## src/rtl/regfile_wb_arbiter_pkg.sv

```systemverilog
// Shared definitions for the register-file writeback arbiter.
// Holds default widths, the requester ID encoding and the register-0 address.
package regfile_wb_arbiter_pkg;

    localparam int unsigned DATA_W_DEF = 64;
    localparam int unsigned ADDR_W_DEF = 5;
    localparam int unsigned DEPTH_DEF  = 2;

    // Requester identity, also the encoding of the last_grant register
    typedef enum logic {
        REQ_ALU = 1'b0,
        REQ_MEM = 1'b1
    } req_id_e;

    // Architectural zero register: writes are dropped, reads never hazard
    localparam int unsigned REG_ZERO = 0;

endpackage

```

## src/rtl/regfile_wb_arbiter_wb_queue.sv

```systemverilog
// wb_queue: DEPTH-entry synchronous FIFO of (address, data) writeback entries.
// Ports:
//   clk, rst (async active-low)
//   push, push_addr, push_data   enqueue one entry (caller guarantees not full)
//   pop                          dequeue the head (caller guarantees not empty)
//   count                        number of stored entries
//   head_addr, head_data         oldest entry
//   entry_valid, entry_addr      per-slot occupancy and address for hazard compare
module wb_queue #(
    parameter int unsigned DEPTH  = 2,
    parameter int unsigned ADDR_W = 5,
    parameter int unsigned DATA_W = 64,
    localparam int unsigned CNT_W = $clog2(DEPTH + 1),
    localparam int unsigned PTR_W = $clog2(DEPTH)
) (
    input  logic                           clk,
    input  logic                           rst,
    input  logic                           push,
    input  logic [ADDR_W-1:0]              push_addr,
    input  logic [DATA_W-1:0]              push_data,
    input  logic                           pop,
    output logic [CNT_W-1:0]               count,
    output logic [ADDR_W-1:0]              head_addr,
    output logic [DATA_W-1:0]              head_data,
    output logic [DEPTH-1:0]               entry_valid,
    output logic [DEPTH-1:0][ADDR_W-1:0]   entry_addr
);

    logic [PTR_W-1:0]  wr_ptr;
    logic [PTR_W-1:0]  rd_ptr;
    logic [ADDR_W-1:0] addr_mem [DEPTH];
    logic [DATA_W-1:0] data_mem [DEPTH];

    // Pointers and occupancy; DEPTH is a power of two so pointers wrap naturally
    always_ff @(posedge clk or negedge rst) begin
        if (!rst) begin
            wr_ptr <= '0;
            rd_ptr <= '0;
            count  <= '0;
        end else begin
            if (push) wr_ptr <= wr_ptr + PTR_W'(1);
            if (pop)  rd_ptr <= rd_ptr + PTR_W'(1);
            count <= count + CNT_W'(push) - CNT_W'(pop);
        end
    end

    // Addresses are reset so hazard compare never sees stale slots
    always_ff @(posedge clk or negedge rst) begin
        if (!rst) begin
            for (int unsigned i = 0; i < DEPTH; i++) addr_mem[i] <= '0;
        end else if (push) begin
            addr_mem[wr_ptr] <= push_addr;
        end
    end

    // Data payload needs no reset; it is only consumed behind a valid entry
    always_ff @(posedge clk) begin
        if (push) data_mem[wr_ptr] <= push_data;
    end

    // A slot is occupied when its distance from the read pointer is below count
    always_comb begin
        entry_valid = '0;
        entry_addr  = '0;
        for (int unsigned i = 0; i < DEPTH; i++) begin
            entry_valid[i] = CNT_W'(PTR_W'(PTR_W'(i) - rd_ptr)) < count;
            entry_addr[i]  = addr_mem[i];
        end
    end

    assign head_addr = addr_mem[rd_ptr];
    assign head_data = data_mem[rd_ptr];

endmodule

```

## src/rtl/regfile_wb_arbiter.sv

```systemverilog
// regfile_wb_arbiter: shares the register file write port between the ALU and
// memory writeback requesters through two queues and a round-robin arbiter,
// reports read-after-write hazards and optionally bypasses the write stage.
// Optional feature macro: REGFILE_WB_BYPASS_EN (write-stage bypass onto reads).
// Ports:
//   clk, rst (async active-low)
//   alu_valid/alu_ready/alu_addr/alu_data   ALU writeback push
//   mem_valid/mem_ready/mem_addr/mem_data   load writeback push
//   rf_write_en/rf_write_addr/rf_write_data registered register file write port
//   rd1_addr, rd2_addr                      read addresses
//   rf_rd1_data, rf_rd2_data                raw register file read data
//   rd1_data, rd2_data                      read data to the pipeline
//   rd_hazard                               read hits a pending write
module regfile_wb_arbiter
    import regfile_wb_arbiter_pkg::*;
#(
    parameter int unsigned DATA_W = DATA_W_DEF,
    parameter int unsigned ADDR_W = ADDR_W_DEF,
    parameter int unsigned DEPTH  = DEPTH_DEF
) (
    input  logic              clk,
    input  logic              rst,
    input  logic              alu_valid,
    output logic              alu_ready,
    input  logic [ADDR_W-1:0] alu_addr,
    input  logic [DATA_W-1:0] alu_data,
    input  logic              mem_valid,
    output logic              mem_ready,
    input  logic [ADDR_W-1:0] mem_addr,
    input  logic [DATA_W-1:0] mem_data,
    output logic              rf_write_en,
    output logic [ADDR_W-1:0] rf_write_addr,
    output logic [DATA_W-1:0] rf_write_data,
    input  logic [ADDR_W-1:0] rd1_addr,
    input  logic [ADDR_W-1:0] rd2_addr,
    input  logic [DATA_W-1:0] rf_rd1_data,
    input  logic [DATA_W-1:0] rf_rd2_data,
    output logic [DATA_W-1:0] rd1_data,
    output logic [DATA_W-1:0] rd2_data,
    output logic              rd_hazard
);

    localparam int unsigned CNT_W = $clog2(DEPTH + 1);

    logic                         active;
    req_id_e                      last_grant;
    req_id_e                      last_grant_nxt;
    logic                         grant_alu;
    logic                         grant_mem;
    logic                         wr_en_nxt;
    logic [ADDR_W-1:0]            wr_addr_nxt;
    logic [DATA_W-1:0]            wr_data_nxt;

    logic                         alu_push;
    logic                         mem_push;
    logic [CNT_W-1:0]             alu_count;
    logic [CNT_W-1:0]             mem_count;
    logic [ADDR_W-1:0]            alu_head_addr;
    logic [ADDR_W-1:0]            mem_head_addr;
    logic [DATA_W-1:0]            alu_head_data;
    logic [DATA_W-1:0]            mem_head_data;
    logic [DEPTH-1:0]             alu_entry_valid;
    logic [DEPTH-1:0]             mem_entry_valid;
    logic [DEPTH-1:0][ADDR_W-1:0] alu_entry_addr;
    logic [DEPTH-1:0][ADDR_W-1:0] mem_entry_addr;

    logic rd1_live;
    logic rd2_live;
    logic rd1_q_hit;
    logic rd2_q_hit;
    logic rd1_ws_hit;
    logic rd2_ws_hit;

    // Ready is held low during reset and asserts from the first edge after release
    assign alu_ready = active && (alu_count < CNT_W'(DEPTH));
    assign mem_ready = active && (mem_count < CNT_W'(DEPTH));
    assign alu_push  = alu_valid && alu_ready;
    assign mem_push  = mem_valid && mem_ready;

    wb_queue #(.DEPTH(DEPTH), .ADDR_W(ADDR_W), .DATA_W(DATA_W)) u_alu_queue (
        .clk         (clk),
        .rst         (rst),
        .push        (alu_push),
        .push_addr   (alu_addr),
        .push_data   (alu_data),
        .pop         (grant_alu),
        .count       (alu_count),
        .head_addr   (alu_head_addr),
        .head_data   (alu_head_data),
        .entry_valid (alu_entry_valid),
        .entry_addr  (alu_entry_addr)
    );

    wb_queue #(.DEPTH(DEPTH), .ADDR_W(ADDR_W), .DATA_W(DATA_W)) u_mem_queue (
        .clk         (clk),
        .rst         (rst),
        .push        (mem_push),
        .push_addr   (mem_addr),
        .push_data   (mem_data),
        .pop         (grant_mem),
        .count       (mem_count),
        .head_addr   (mem_head_addr),
        .head_data   (mem_head_data),
        .entry_valid (mem_entry_valid),
        .entry_addr  (mem_entry_addr)
    );

    // Round-robin grant and next write-stage contents
    always_comb begin
        grant_alu      = 1'b0;
        grant_mem      = 1'b0;
        last_grant_nxt = last_grant;
        wr_en_nxt      = 1'b0;
        wr_addr_nxt    = rf_write_addr;
        wr_data_nxt    = rf_write_data;
        if ((alu_count != '0) && ((mem_count == '0) || (last_grant == REQ_MEM))) begin
            grant_alu = 1'b1;
        end else if (mem_count != '0) begin
            grant_mem = 1'b1;
        end
        if (grant_alu) begin
            last_grant_nxt = REQ_ALU;
            wr_en_nxt      = alu_head_addr != ADDR_W'(REG_ZERO);
            wr_addr_nxt    = alu_head_addr;
            wr_data_nxt    = alu_head_data;
        end else if (grant_mem) begin
            last_grant_nxt = REQ_MEM;
            wr_en_nxt      = mem_head_addr != ADDR_W'(REG_ZERO);
            wr_addr_nxt    = mem_head_addr;
            wr_data_nxt    = mem_head_data;
        end
    end

    // Arbiter state and registered write stage
    always_ff @(posedge clk or negedge rst) begin
        if (!rst) begin
            active        <= 1'b0;
            last_grant    <= REQ_MEM;
            rf_write_en   <= 1'b0;
            rf_write_addr <= '0;
            rf_write_data <= '0;
        end else begin
            active        <= 1'b1;
            last_grant    <= last_grant_nxt;
            rf_write_en   <= wr_en_nxt;
            rf_write_addr <= wr_addr_nxt;
            rf_write_data <= wr_data_nxt;
        end
    end

    // Compare read addresses against every occupied queue slot
    always_comb begin
        rd1_q_hit = 1'b0;
        rd2_q_hit = 1'b0;
        for (int unsigned i = 0; i < DEPTH; i++) begin
            if (alu_entry_valid[i] && (alu_entry_addr[i] == rd1_addr)) rd1_q_hit = 1'b1;
            if (alu_entry_valid[i] && (alu_entry_addr[i] == rd2_addr)) rd2_q_hit = 1'b1;
            if (mem_entry_valid[i] && (mem_entry_addr[i] == rd1_addr)) rd1_q_hit = 1'b1;
            if (mem_entry_valid[i] && (mem_entry_addr[i] == rd2_addr)) rd2_q_hit = 1'b1;
        end
    end

    assign rd1_live   = rd1_addr != ADDR_W'(REG_ZERO);
    assign rd2_live   = rd2_addr != ADDR_W'(REG_ZERO);
    assign rd1_ws_hit = rf_write_en && (rf_write_addr == rd1_addr);
    assign rd2_ws_hit = rf_write_en && (rf_write_addr == rd2_addr);

`ifdef REGFILE_WB_BYPASS_EN
    // In-flight write is forwarded, so only queued entries are hazards
    assign rd_hazard = (rd1_live && rd1_q_hit) || (rd2_live && rd2_q_hit);
    assign rd1_data  = (rd1_live && rd1_ws_hit) ? rf_write_data : rf_rd1_data;
    assign rd2_data  = (rd2_live && rd2_ws_hit) ? rf_write_data : rf_rd2_data;
`else
    assign rd_hazard = (rd1_live && (rd1_q_hit || rd1_ws_hit)) ||
                       (rd2_live && (rd2_q_hit || rd2_ws_hit));
    assign rd1_data  = rf_rd1_data;
    assign rd2_data  = rf_rd2_data;
`endif

endmodule

```

## config.mk

```make
export PLATFORM = asap7
export DESIGN_NAME = regfile_wb_arbiter
export DESIGN_NICKNAME = d
export VERILOG_FILES = /design/src/rtl/regfile_wb_arbiter_pkg.sv /design/src/rtl/regfile_wb_arbiter_wb_queue.sv /design/src/rtl/regfile_wb_arbiter.sv
export SDC_FILE = /design/constraint.sdc
export NUM_CORES = 1
export LEC_CHECK = 0
export BUFFER_PORTS_ARGS = -buffer_cell BUFx2_ASAP7_75t_R
export CORE_ASPECT_RATIO = 1.4
export CORE_UTILIZATION = 50
export CORNER = TC
export DETAILED_ROUTE_END_ITERATION = 6
export GPL_ROUTABILITY_DRIVEN = 0
export PLACE_DENSITY_LB_ADDON = 0.05
export SYNTH_ARGS = -nofsm -noshare
export SYNTH_HDL_FRONTEND = slang
export SYNTH_SLANG_ARGS = --single-unit
```

## constraint.sdc

```tcl
# times in ps, capacitances in fF
create_clock -name clk -period 230 [get_ports clk]
set_input_delay 23 -clock clk [delete_from_list [all_inputs] [get_ports clk]]
set_output_delay 23 -clock clk [all_outputs]
set_load 1 [all_outputs]
```

* Yosys cells after proc, flatten, opt, wreduce, memory -nomap -nowiden
Memory sizes are Yosys's and may differ from the RTL's.
Cells that the tools add are included.
** Word-level totals
- Flip-flop bits (word level) :: 100
- Bits in latches :: 0
- RAM bits :: 256
- Memory bits (read-only) :: 0
- Output and inout bits :: 201
- Logic and storage cells :: 121
- Memories kept :: 2
** Memories
- u_alu_queue.data_mem :: words 2, bits a word 64, read ports 1, clocked after Yosys merged registers in 0, wr ports 1, RTL line regfile_wb_arbiter_wb_queue.sv:32 : logic [DATA_W-1:0] data_mem [DEPTH];
- u_mem_queue.data_mem :: words 2, bits a word 64, read ports 1, clocked after Yosys merged registers in 0, wr ports 1, RTL line regfile_wb_arbiter_wb_queue.sv:32
** Operators by class
- $add $sub $neg :: 12
- $mul :: 0
- Div/mod/pow operators :: 0
- $lt $le $gt $ge :: 12
- Equal/unequal tests :: 10
- Shift-type cells :: 0
- Muxes and demuxes :: 35
- Bitwise logic cells :: 4
- Reductions and logical operators :: 31
** Operator list (count)
- two-way mux 64 bit :: 2
- equality test 5 bit :: 10
- two-way mux 5 bit :: 10
- bitwise mux 10 bit :: 2
- nonzero test 5 bit :: 4
- logical AND 1 bit :: 19
- two-way mux 1 bit :: 19
- demux 5 bit (select 1 bit) :: 2
- greater-or-equal comparator 2 bit, second input constant :: 4
- < comparator 1 x 2 -> 1 bit :: 4
- inverter 1 -> 2 bit :: 4
- nonzero test 2 bit :: 3
- adder 1 bit, second input constant :: 4
- adder 2 x 1 -> 2 bit :: 2
- logical OR 1 bit :: 4
- < comparator 2 x 1 -> 1 bit, second input constant :: 2
- < comparator 2 bit, second input constant :: 2
- subtractor 1 bit, first input constant :: 4
- subtractor 2 x 1 -> 2 bit :: 2
- zero test 2 bit :: 1

* Logic depth before layout (Yosys ltp)
- Depth after elaboration :: 10
- Mapped depth :: 8

* Hierarchy
From an unflattened synthesis, not the netlist that was laid out.
** Unflattened totals
- Cells, all modules :: 1954
- Area total of the unflattened synthesis :: 253.459 um2
** By module, submodules not included
- wb_queue :: times used 2, cells an instance 706, area an instance 91.460 um2, sequential area each 42.632 um2
- regfile_wb_arbiter :: times used 1, cells an instance 542, area an instance 70.538 um2, sequential area each 27.294 um2

* Least setup slack after synthesis
No wires, ideal clock.
- Path type :: register to register
- Start point :: reg u_mem_queue.count[1]
- End point :: reg rf_write_data[58]
- Setup time :: 18.8 ps
- Arrival time :: 237.5 ps
- Path slack :: -26.3 ps
- Cell stages (with the launch flop) :: 8
- Cell sequence :: DFFASRHQNx1 -> BUFx6f -> AND2x2 -> AND3x1 -> BUFx3 -> BUFx3 -> OR3x1 -> OA21x2
** On the way
- Longest elaborated chain between the ends :: 5
- Elaborated cells on any way between the ends :: 9
** Ends and longest elaborated chain
- start, declared :: RTL line regfile_wb_arbiter_wb_queue.sv:22 : output logic [CNT_W-1:0] count,
- start signal, assigned :: RTL line regfile_wb_arbiter_wb_queue.sv:43 : count <= count + CNT_W'(push) - CNT_W'(pop);
- zero test 2 bit :: RTL line regfile_wb_arbiter.sv:116 : if ((alu_count != '0) && ((mem_count == '0) || (last_grant == REQ_MEM))) begin
- logical OR 1 bit :: RTL line regfile_wb_arbiter.sv:116
- logical AND 1 bit :: RTL line regfile_wb_arbiter.sv:116
- two-way mux 1 bit :: RTL line regfile_wb_arbiter.sv:116
- two-way mux 64 bit / nonzero test 2 bit (equally long branches)
- end signal, assigned :: RTL line regfile_wb_arbiter.sv:147 : rf_write_data <= wr_data_nxt;
- end, declared :: RTL line regfile_wb_arbiter.sv:33 : output logic [DATA_W-1:0] rf_write_data,
Parallel ways exist; a longest one is shown, timed or not.
A chain may end at the register's enable or synchronous reset.

* Worst setup path after layout
- Start point :: reg rf_write_addr[4]
- End point :: out rd_hazard
** On the way
- Longest elaborated chain between the ends :: 5
- Elaborated cells on any way between the ends :: 9
** Ends and longest elaborated chain
- start, declared :: RTL line regfile_wb_arbiter.sv:32 : output logic [ADDR_W-1:0] rf_write_addr,
- start signal, assigned :: RTL line regfile_wb_arbiter.sv:146 : rf_write_addr <= wr_addr_nxt;
- equality test 5 bit, on equally long branches :: RTL line regfile_wb_arbiter.sv:165, regfile_wb_arbiter.sv:166
- logical AND 1 bit, on equally long branches :: RTL line regfile_wb_arbiter.sv:165, regfile_wb_arbiter.sv:166
- logical OR 1 bit, on equally long branches :: RTL line regfile_wb_arbiter.sv:174, regfile_wb_arbiter.sv:175
- logical AND 1 bit, on equally long branches :: RTL line regfile_wb_arbiter.sv:174, regfile_wb_arbiter.sv:175
- logical OR 1 bit * :: RTL line regfile_wb_arbiter.sv:174 : assign rd_hazard = (rd1_live && (rd1_q_hit || rd1_ws_hit)) ||
- end, declared :: RTL line regfile_wb_arbiter.sv:40 : output logic rd_hazard
Every way passes the cells marked *; elsewhere a longest branch is shown, timed or not.

==> summary.md <==
| Metric | Value |
|---|---|
| Outcome | `finished, violations left` |
| Failing checks | `negative hold slack, negative setup slack` |
| Buffers on Ports | `224` |
| FFs w/ async S/R, synth | `0.2809` |
| Type of the most critical hold path | `input pin to flip-flop` |
| Tcrit/Tclk final | `1.540` |
| Antenna viol nets, final | `0` |
| Post-Layout Cell Count | `2951` |
| Clk Latency, worst-skew pair | `95 ps` |
| Adder-cell share of the synthesized area | `0` |
| Fmax achieved | `2824 MHz` |
| Setup violators final | `360` |
| Post-synth top cells | `AO21x1 (293), DFFHQNx1 (256), NOR2x1 (224)` |
| Seq. cell area | `112.6 sq um` |
| RSZ-0062 raised after global routing | `true` |
| Yosys reg bits | `356` |
| Sequential share of power | `0.328` |
| Synth cell types | `30` |
| Clock slew at reported path FFs | `23 ps` |
| Layout Nets | `3024` |
| CP max stage delay | `73 ps` |
| GR Overflow Total | `0` |
| Area of the multi-input gates | `111.2 sq um` |
| VDD IR max | `11.66 mV` |
| XOR/XNOR Fraction of Synth Area | `0.03548` |
| Area contributors post-synth | `DFFHQNx1 (30%), DFFASRHQNx1 (15%), AO21x1 (10%)` |
| PD cells | `37010 mW/mm^2` |
| Fin worst setup slack | `-124.1 ps` |
| Worst slew margin relative to its limit | `0.6537` |
| Register area share after synthesis | `0.4527` |
| Most frequent cell after synthesis | `AO21x1` |
| Fin. Hold Viols | `1` |
| P_leak | `0.3019 uW` |
| Max cap viols | `0` |
| Vias/cell | `6.875` |
| Synth Instances | `1924` |
| Largest family of logic cells by synthesized area | `compound AO/OA/AOI/OAI gates` |
| # diodes | `0` |
| CP cell instances | `XOR2x2 -> AND4x1 -> OA211x2 -> OR4x1 -> AO22x1 -> BUFx3` |
| Compound-Gate Fraction of Synth Area | `0.2000` |
| Starting density of the core | `0.5052` |
| TritonCTS clock tree | `built` |
| H-tree lvl count | `1` |
| CP arrival | `331 ps` |
| Skew final | `11.43 ps` |
| Critical-path top delay cell | `DFFASRHQNx1` |
| Drt total wl | `7051 um` |
| Ys Warns | `1` |
| Switch Pwr | `4263 uW` |
| 1st-pass router iterations | `4` |
| Initial DRC Count | `424` |
| Largest net degree at the start of global routing | `40` |
| GR Util All Layers | `0.1368` |
| Dpl hpwl | `3904 um` |
| Area Growth Syn to Fin | `37.59%` |
| Post-layout min period | `354.1 ps` |
| Pint | `8397 uW` |
| Measured slew at the worst slew-check pin | `110.8 ps` |
| Switching share of power | `0.3367` |
| M2 wire length | `2451 um` |
| Placed Cells | `2304` |
| Crit path required time | `207 ps` |
| Crit-path max FO | `3` |
| Clk buf depth | `3` |
| Critical path class | `flip-flop to output pin` |
| DR WL M3 | `3610 um` |
| FILL cells | `2493` |
| Die height | `28.39 um` |
| CP endpoint kind | `output pin` |
| M4 wire length | `664 um` |
| Die W | `20.85 um` |
| Ratio of cells with drive above 1 in the final layout | `0.4904` |
| Post-synthesis cell area | `248.6 sq um` |
| Area fraction of the dominant cell type after synthesis | `0.3002` |
| Core Rows | `97` |
| Slew Viols, Final | `0` |
| Combinational Power Share | `0.557` |
| Simple-gate share of the synthesized area | `0.1891` |
| Dominant cell type by area after synthesis | `DFFHQNx1` |
| Vias in the first global route | `18640` |
| Core area | `492.2 sq um` |
| Startpoint Class | `flip-flop` |
| Vias | `20290` |
| CTS Root Cell | `BUFx8` |
| Dominant synthesized flop cell | `DFFHQNx1` |
| WHS | `-0.07329 ps` |
| Clock share of power | `0.115` |
| Die area | `591.8 sq um` |
| Sink Count | `356` |
| # IOs | `481` |
| First-pass GRT wire length | `10200 um` |
| DR WL/cell | `2.389 um` |
| Average size of a mapped cell | `0.1292 sq um` |
| CTS Buf Count | `20` |
| Drt drc | `0` |
-- placed cells by master, fill, tap and decap left out, drive strengths merged, types with 2 or more instances in the layout --
cell	count
OA21	74
AND3	69
INV	210
NAND2	134
AND2	28
AND5	4
AOI21	2
AO22	3
NOR2	224
DFFHQN	256
XNOR2	14
AO21	293
BUF	986
OAI21	5
OA211	129
XOR2	41
OR3	67
OR5	2
TIEHI	101
AND4	6
OR4	4
DFFASRHQN	100
CKINVDC	2
-- critical path: cells and delay by family, from the launching register on --
kind                      cells  cell delay [ps]
DFF                           1               73
AOI/OAI and AO/OA             2               60
and+or+nand+nor               2               52
xor gates and xnor gates      1               33
buffers and inverters         1               19
-- layer usage --
layer | track usage | part of all wire | vias up
M5 | 0.04056 | 0.046 | 12
M1 | - | - | 7673
M2 | 0.2904 | 0.35 | 11020
M4 | 0.02473 | 0.094 | 380
M7 | 0 | 0 | -
M3 | 0.3065 | 0.51 | 1205
M6 | 0.0006309 | 0.00014 | 0
-- cell type report --
type                    count  share of cell area
repair buffers            957              0.2627
multi-input cells        1102              0.3252
well taps                 194             0.01654
flip-flops and latches    356              0.3290
clock inverters             6            0.003154
tie cells                 101             0.01291
clock buffers              29             0.02387
inverters                 206             0.02668
-- stage by stage --
| step | worst slack (ps) | cell area [sq um] | utilization | TNS (ps) | total power (uW) |
|---|---|---|---|---|---|
| after floorplan | -20.04 | 257.2 | - | -1354 | 8930 |
| final | -124.1 | 342.1 | 0.6951 | -13328 | 12660 |
| after global routing | -134.0 | 342.1 | 0.6951 | -15231 | 13030 |
| after CTS | -127.3 | 334.1 | 0.6789 | -8003 | 12380 |
| after detailed placement | -35.96 | 268.7 | 0.5459 | -6223 | 9791 |
| after global placement | -35.88 | 268.7 | 0.5459 | -6116 | 9748 |
-- registers in the layout, indices dropped and copies added, names as in the netlist --
register,cells
active,1
last_grant,1
rf_write_addr,5
rf_write_data,64
rf_write_en,1
u_alu_queue.count,2
u_alu_queue.data_mem,128
u_alu_queue.entry_addr,10
u_alu_queue.rd_ptr,1
u_alu_queue.wr_ptr,1
u_mem_queue.count,2
u_mem_queue.data_mem,128
u_mem_queue.entry_addr,10
u_mem_queue.rd_ptr,1
u_mem_queue.wr_ptr,1
-- power by group through the flow --
stage / Combinational [uW] / Sequential (uW) / Clock (uW)
floorplan: 4810 / 4120 / 0
global placement: 5580 / 4170 / 0
detailed placement: 5620 / 4170 / 0
CTS: 6780 / 4140 / 1460
global route: 7320 / 4200 / 1510
finish: 7050 / 4150 / 1450
-- final timing paths --
| check | start | to | slack (ps) | cells past startpoint |
|---|---|---|---|---|
| max | rf_write_addr[4] | rd_hazard | -124 | 6 |
| min | alu_data[16] | u_alu_queue.data_mem[1][16] | -0.07 | 5 |
| max reg2reg | u_alu_queue.count[1] | rf_write_data[42] | -65 | 9 |
| min reg2reg | u_alu_queue.data_mem[0][29] | u_alu_queue.data_mem[0][29] | 64 | 2 |
| max in group asynchronous | rst | u_alu_queue.entry_addr[0] | 106 | 7 |
| min in group asynchronous | rst | rf_write_data[18] | 18 | 6 |
-- cell families after synthesis --
| family | after synthesis |
|---|---|
| compound gates | 508 |
| xor+xnor | 55 |
| buf+inv | 473 |
| flops | 356 |
| other cells | 1 |
| simple gates | 531 |
-- repair_timing --
item	in CTS	in global routing
pin swaps	54	111
endpoints found under the setup margin	357	361
cloned	53	14
gates resized for setup	220	92
hold endpoints to repair	377	11
setup buffers	40	30
hold buffers	483	10
Power figures use the tool's default switching activity.
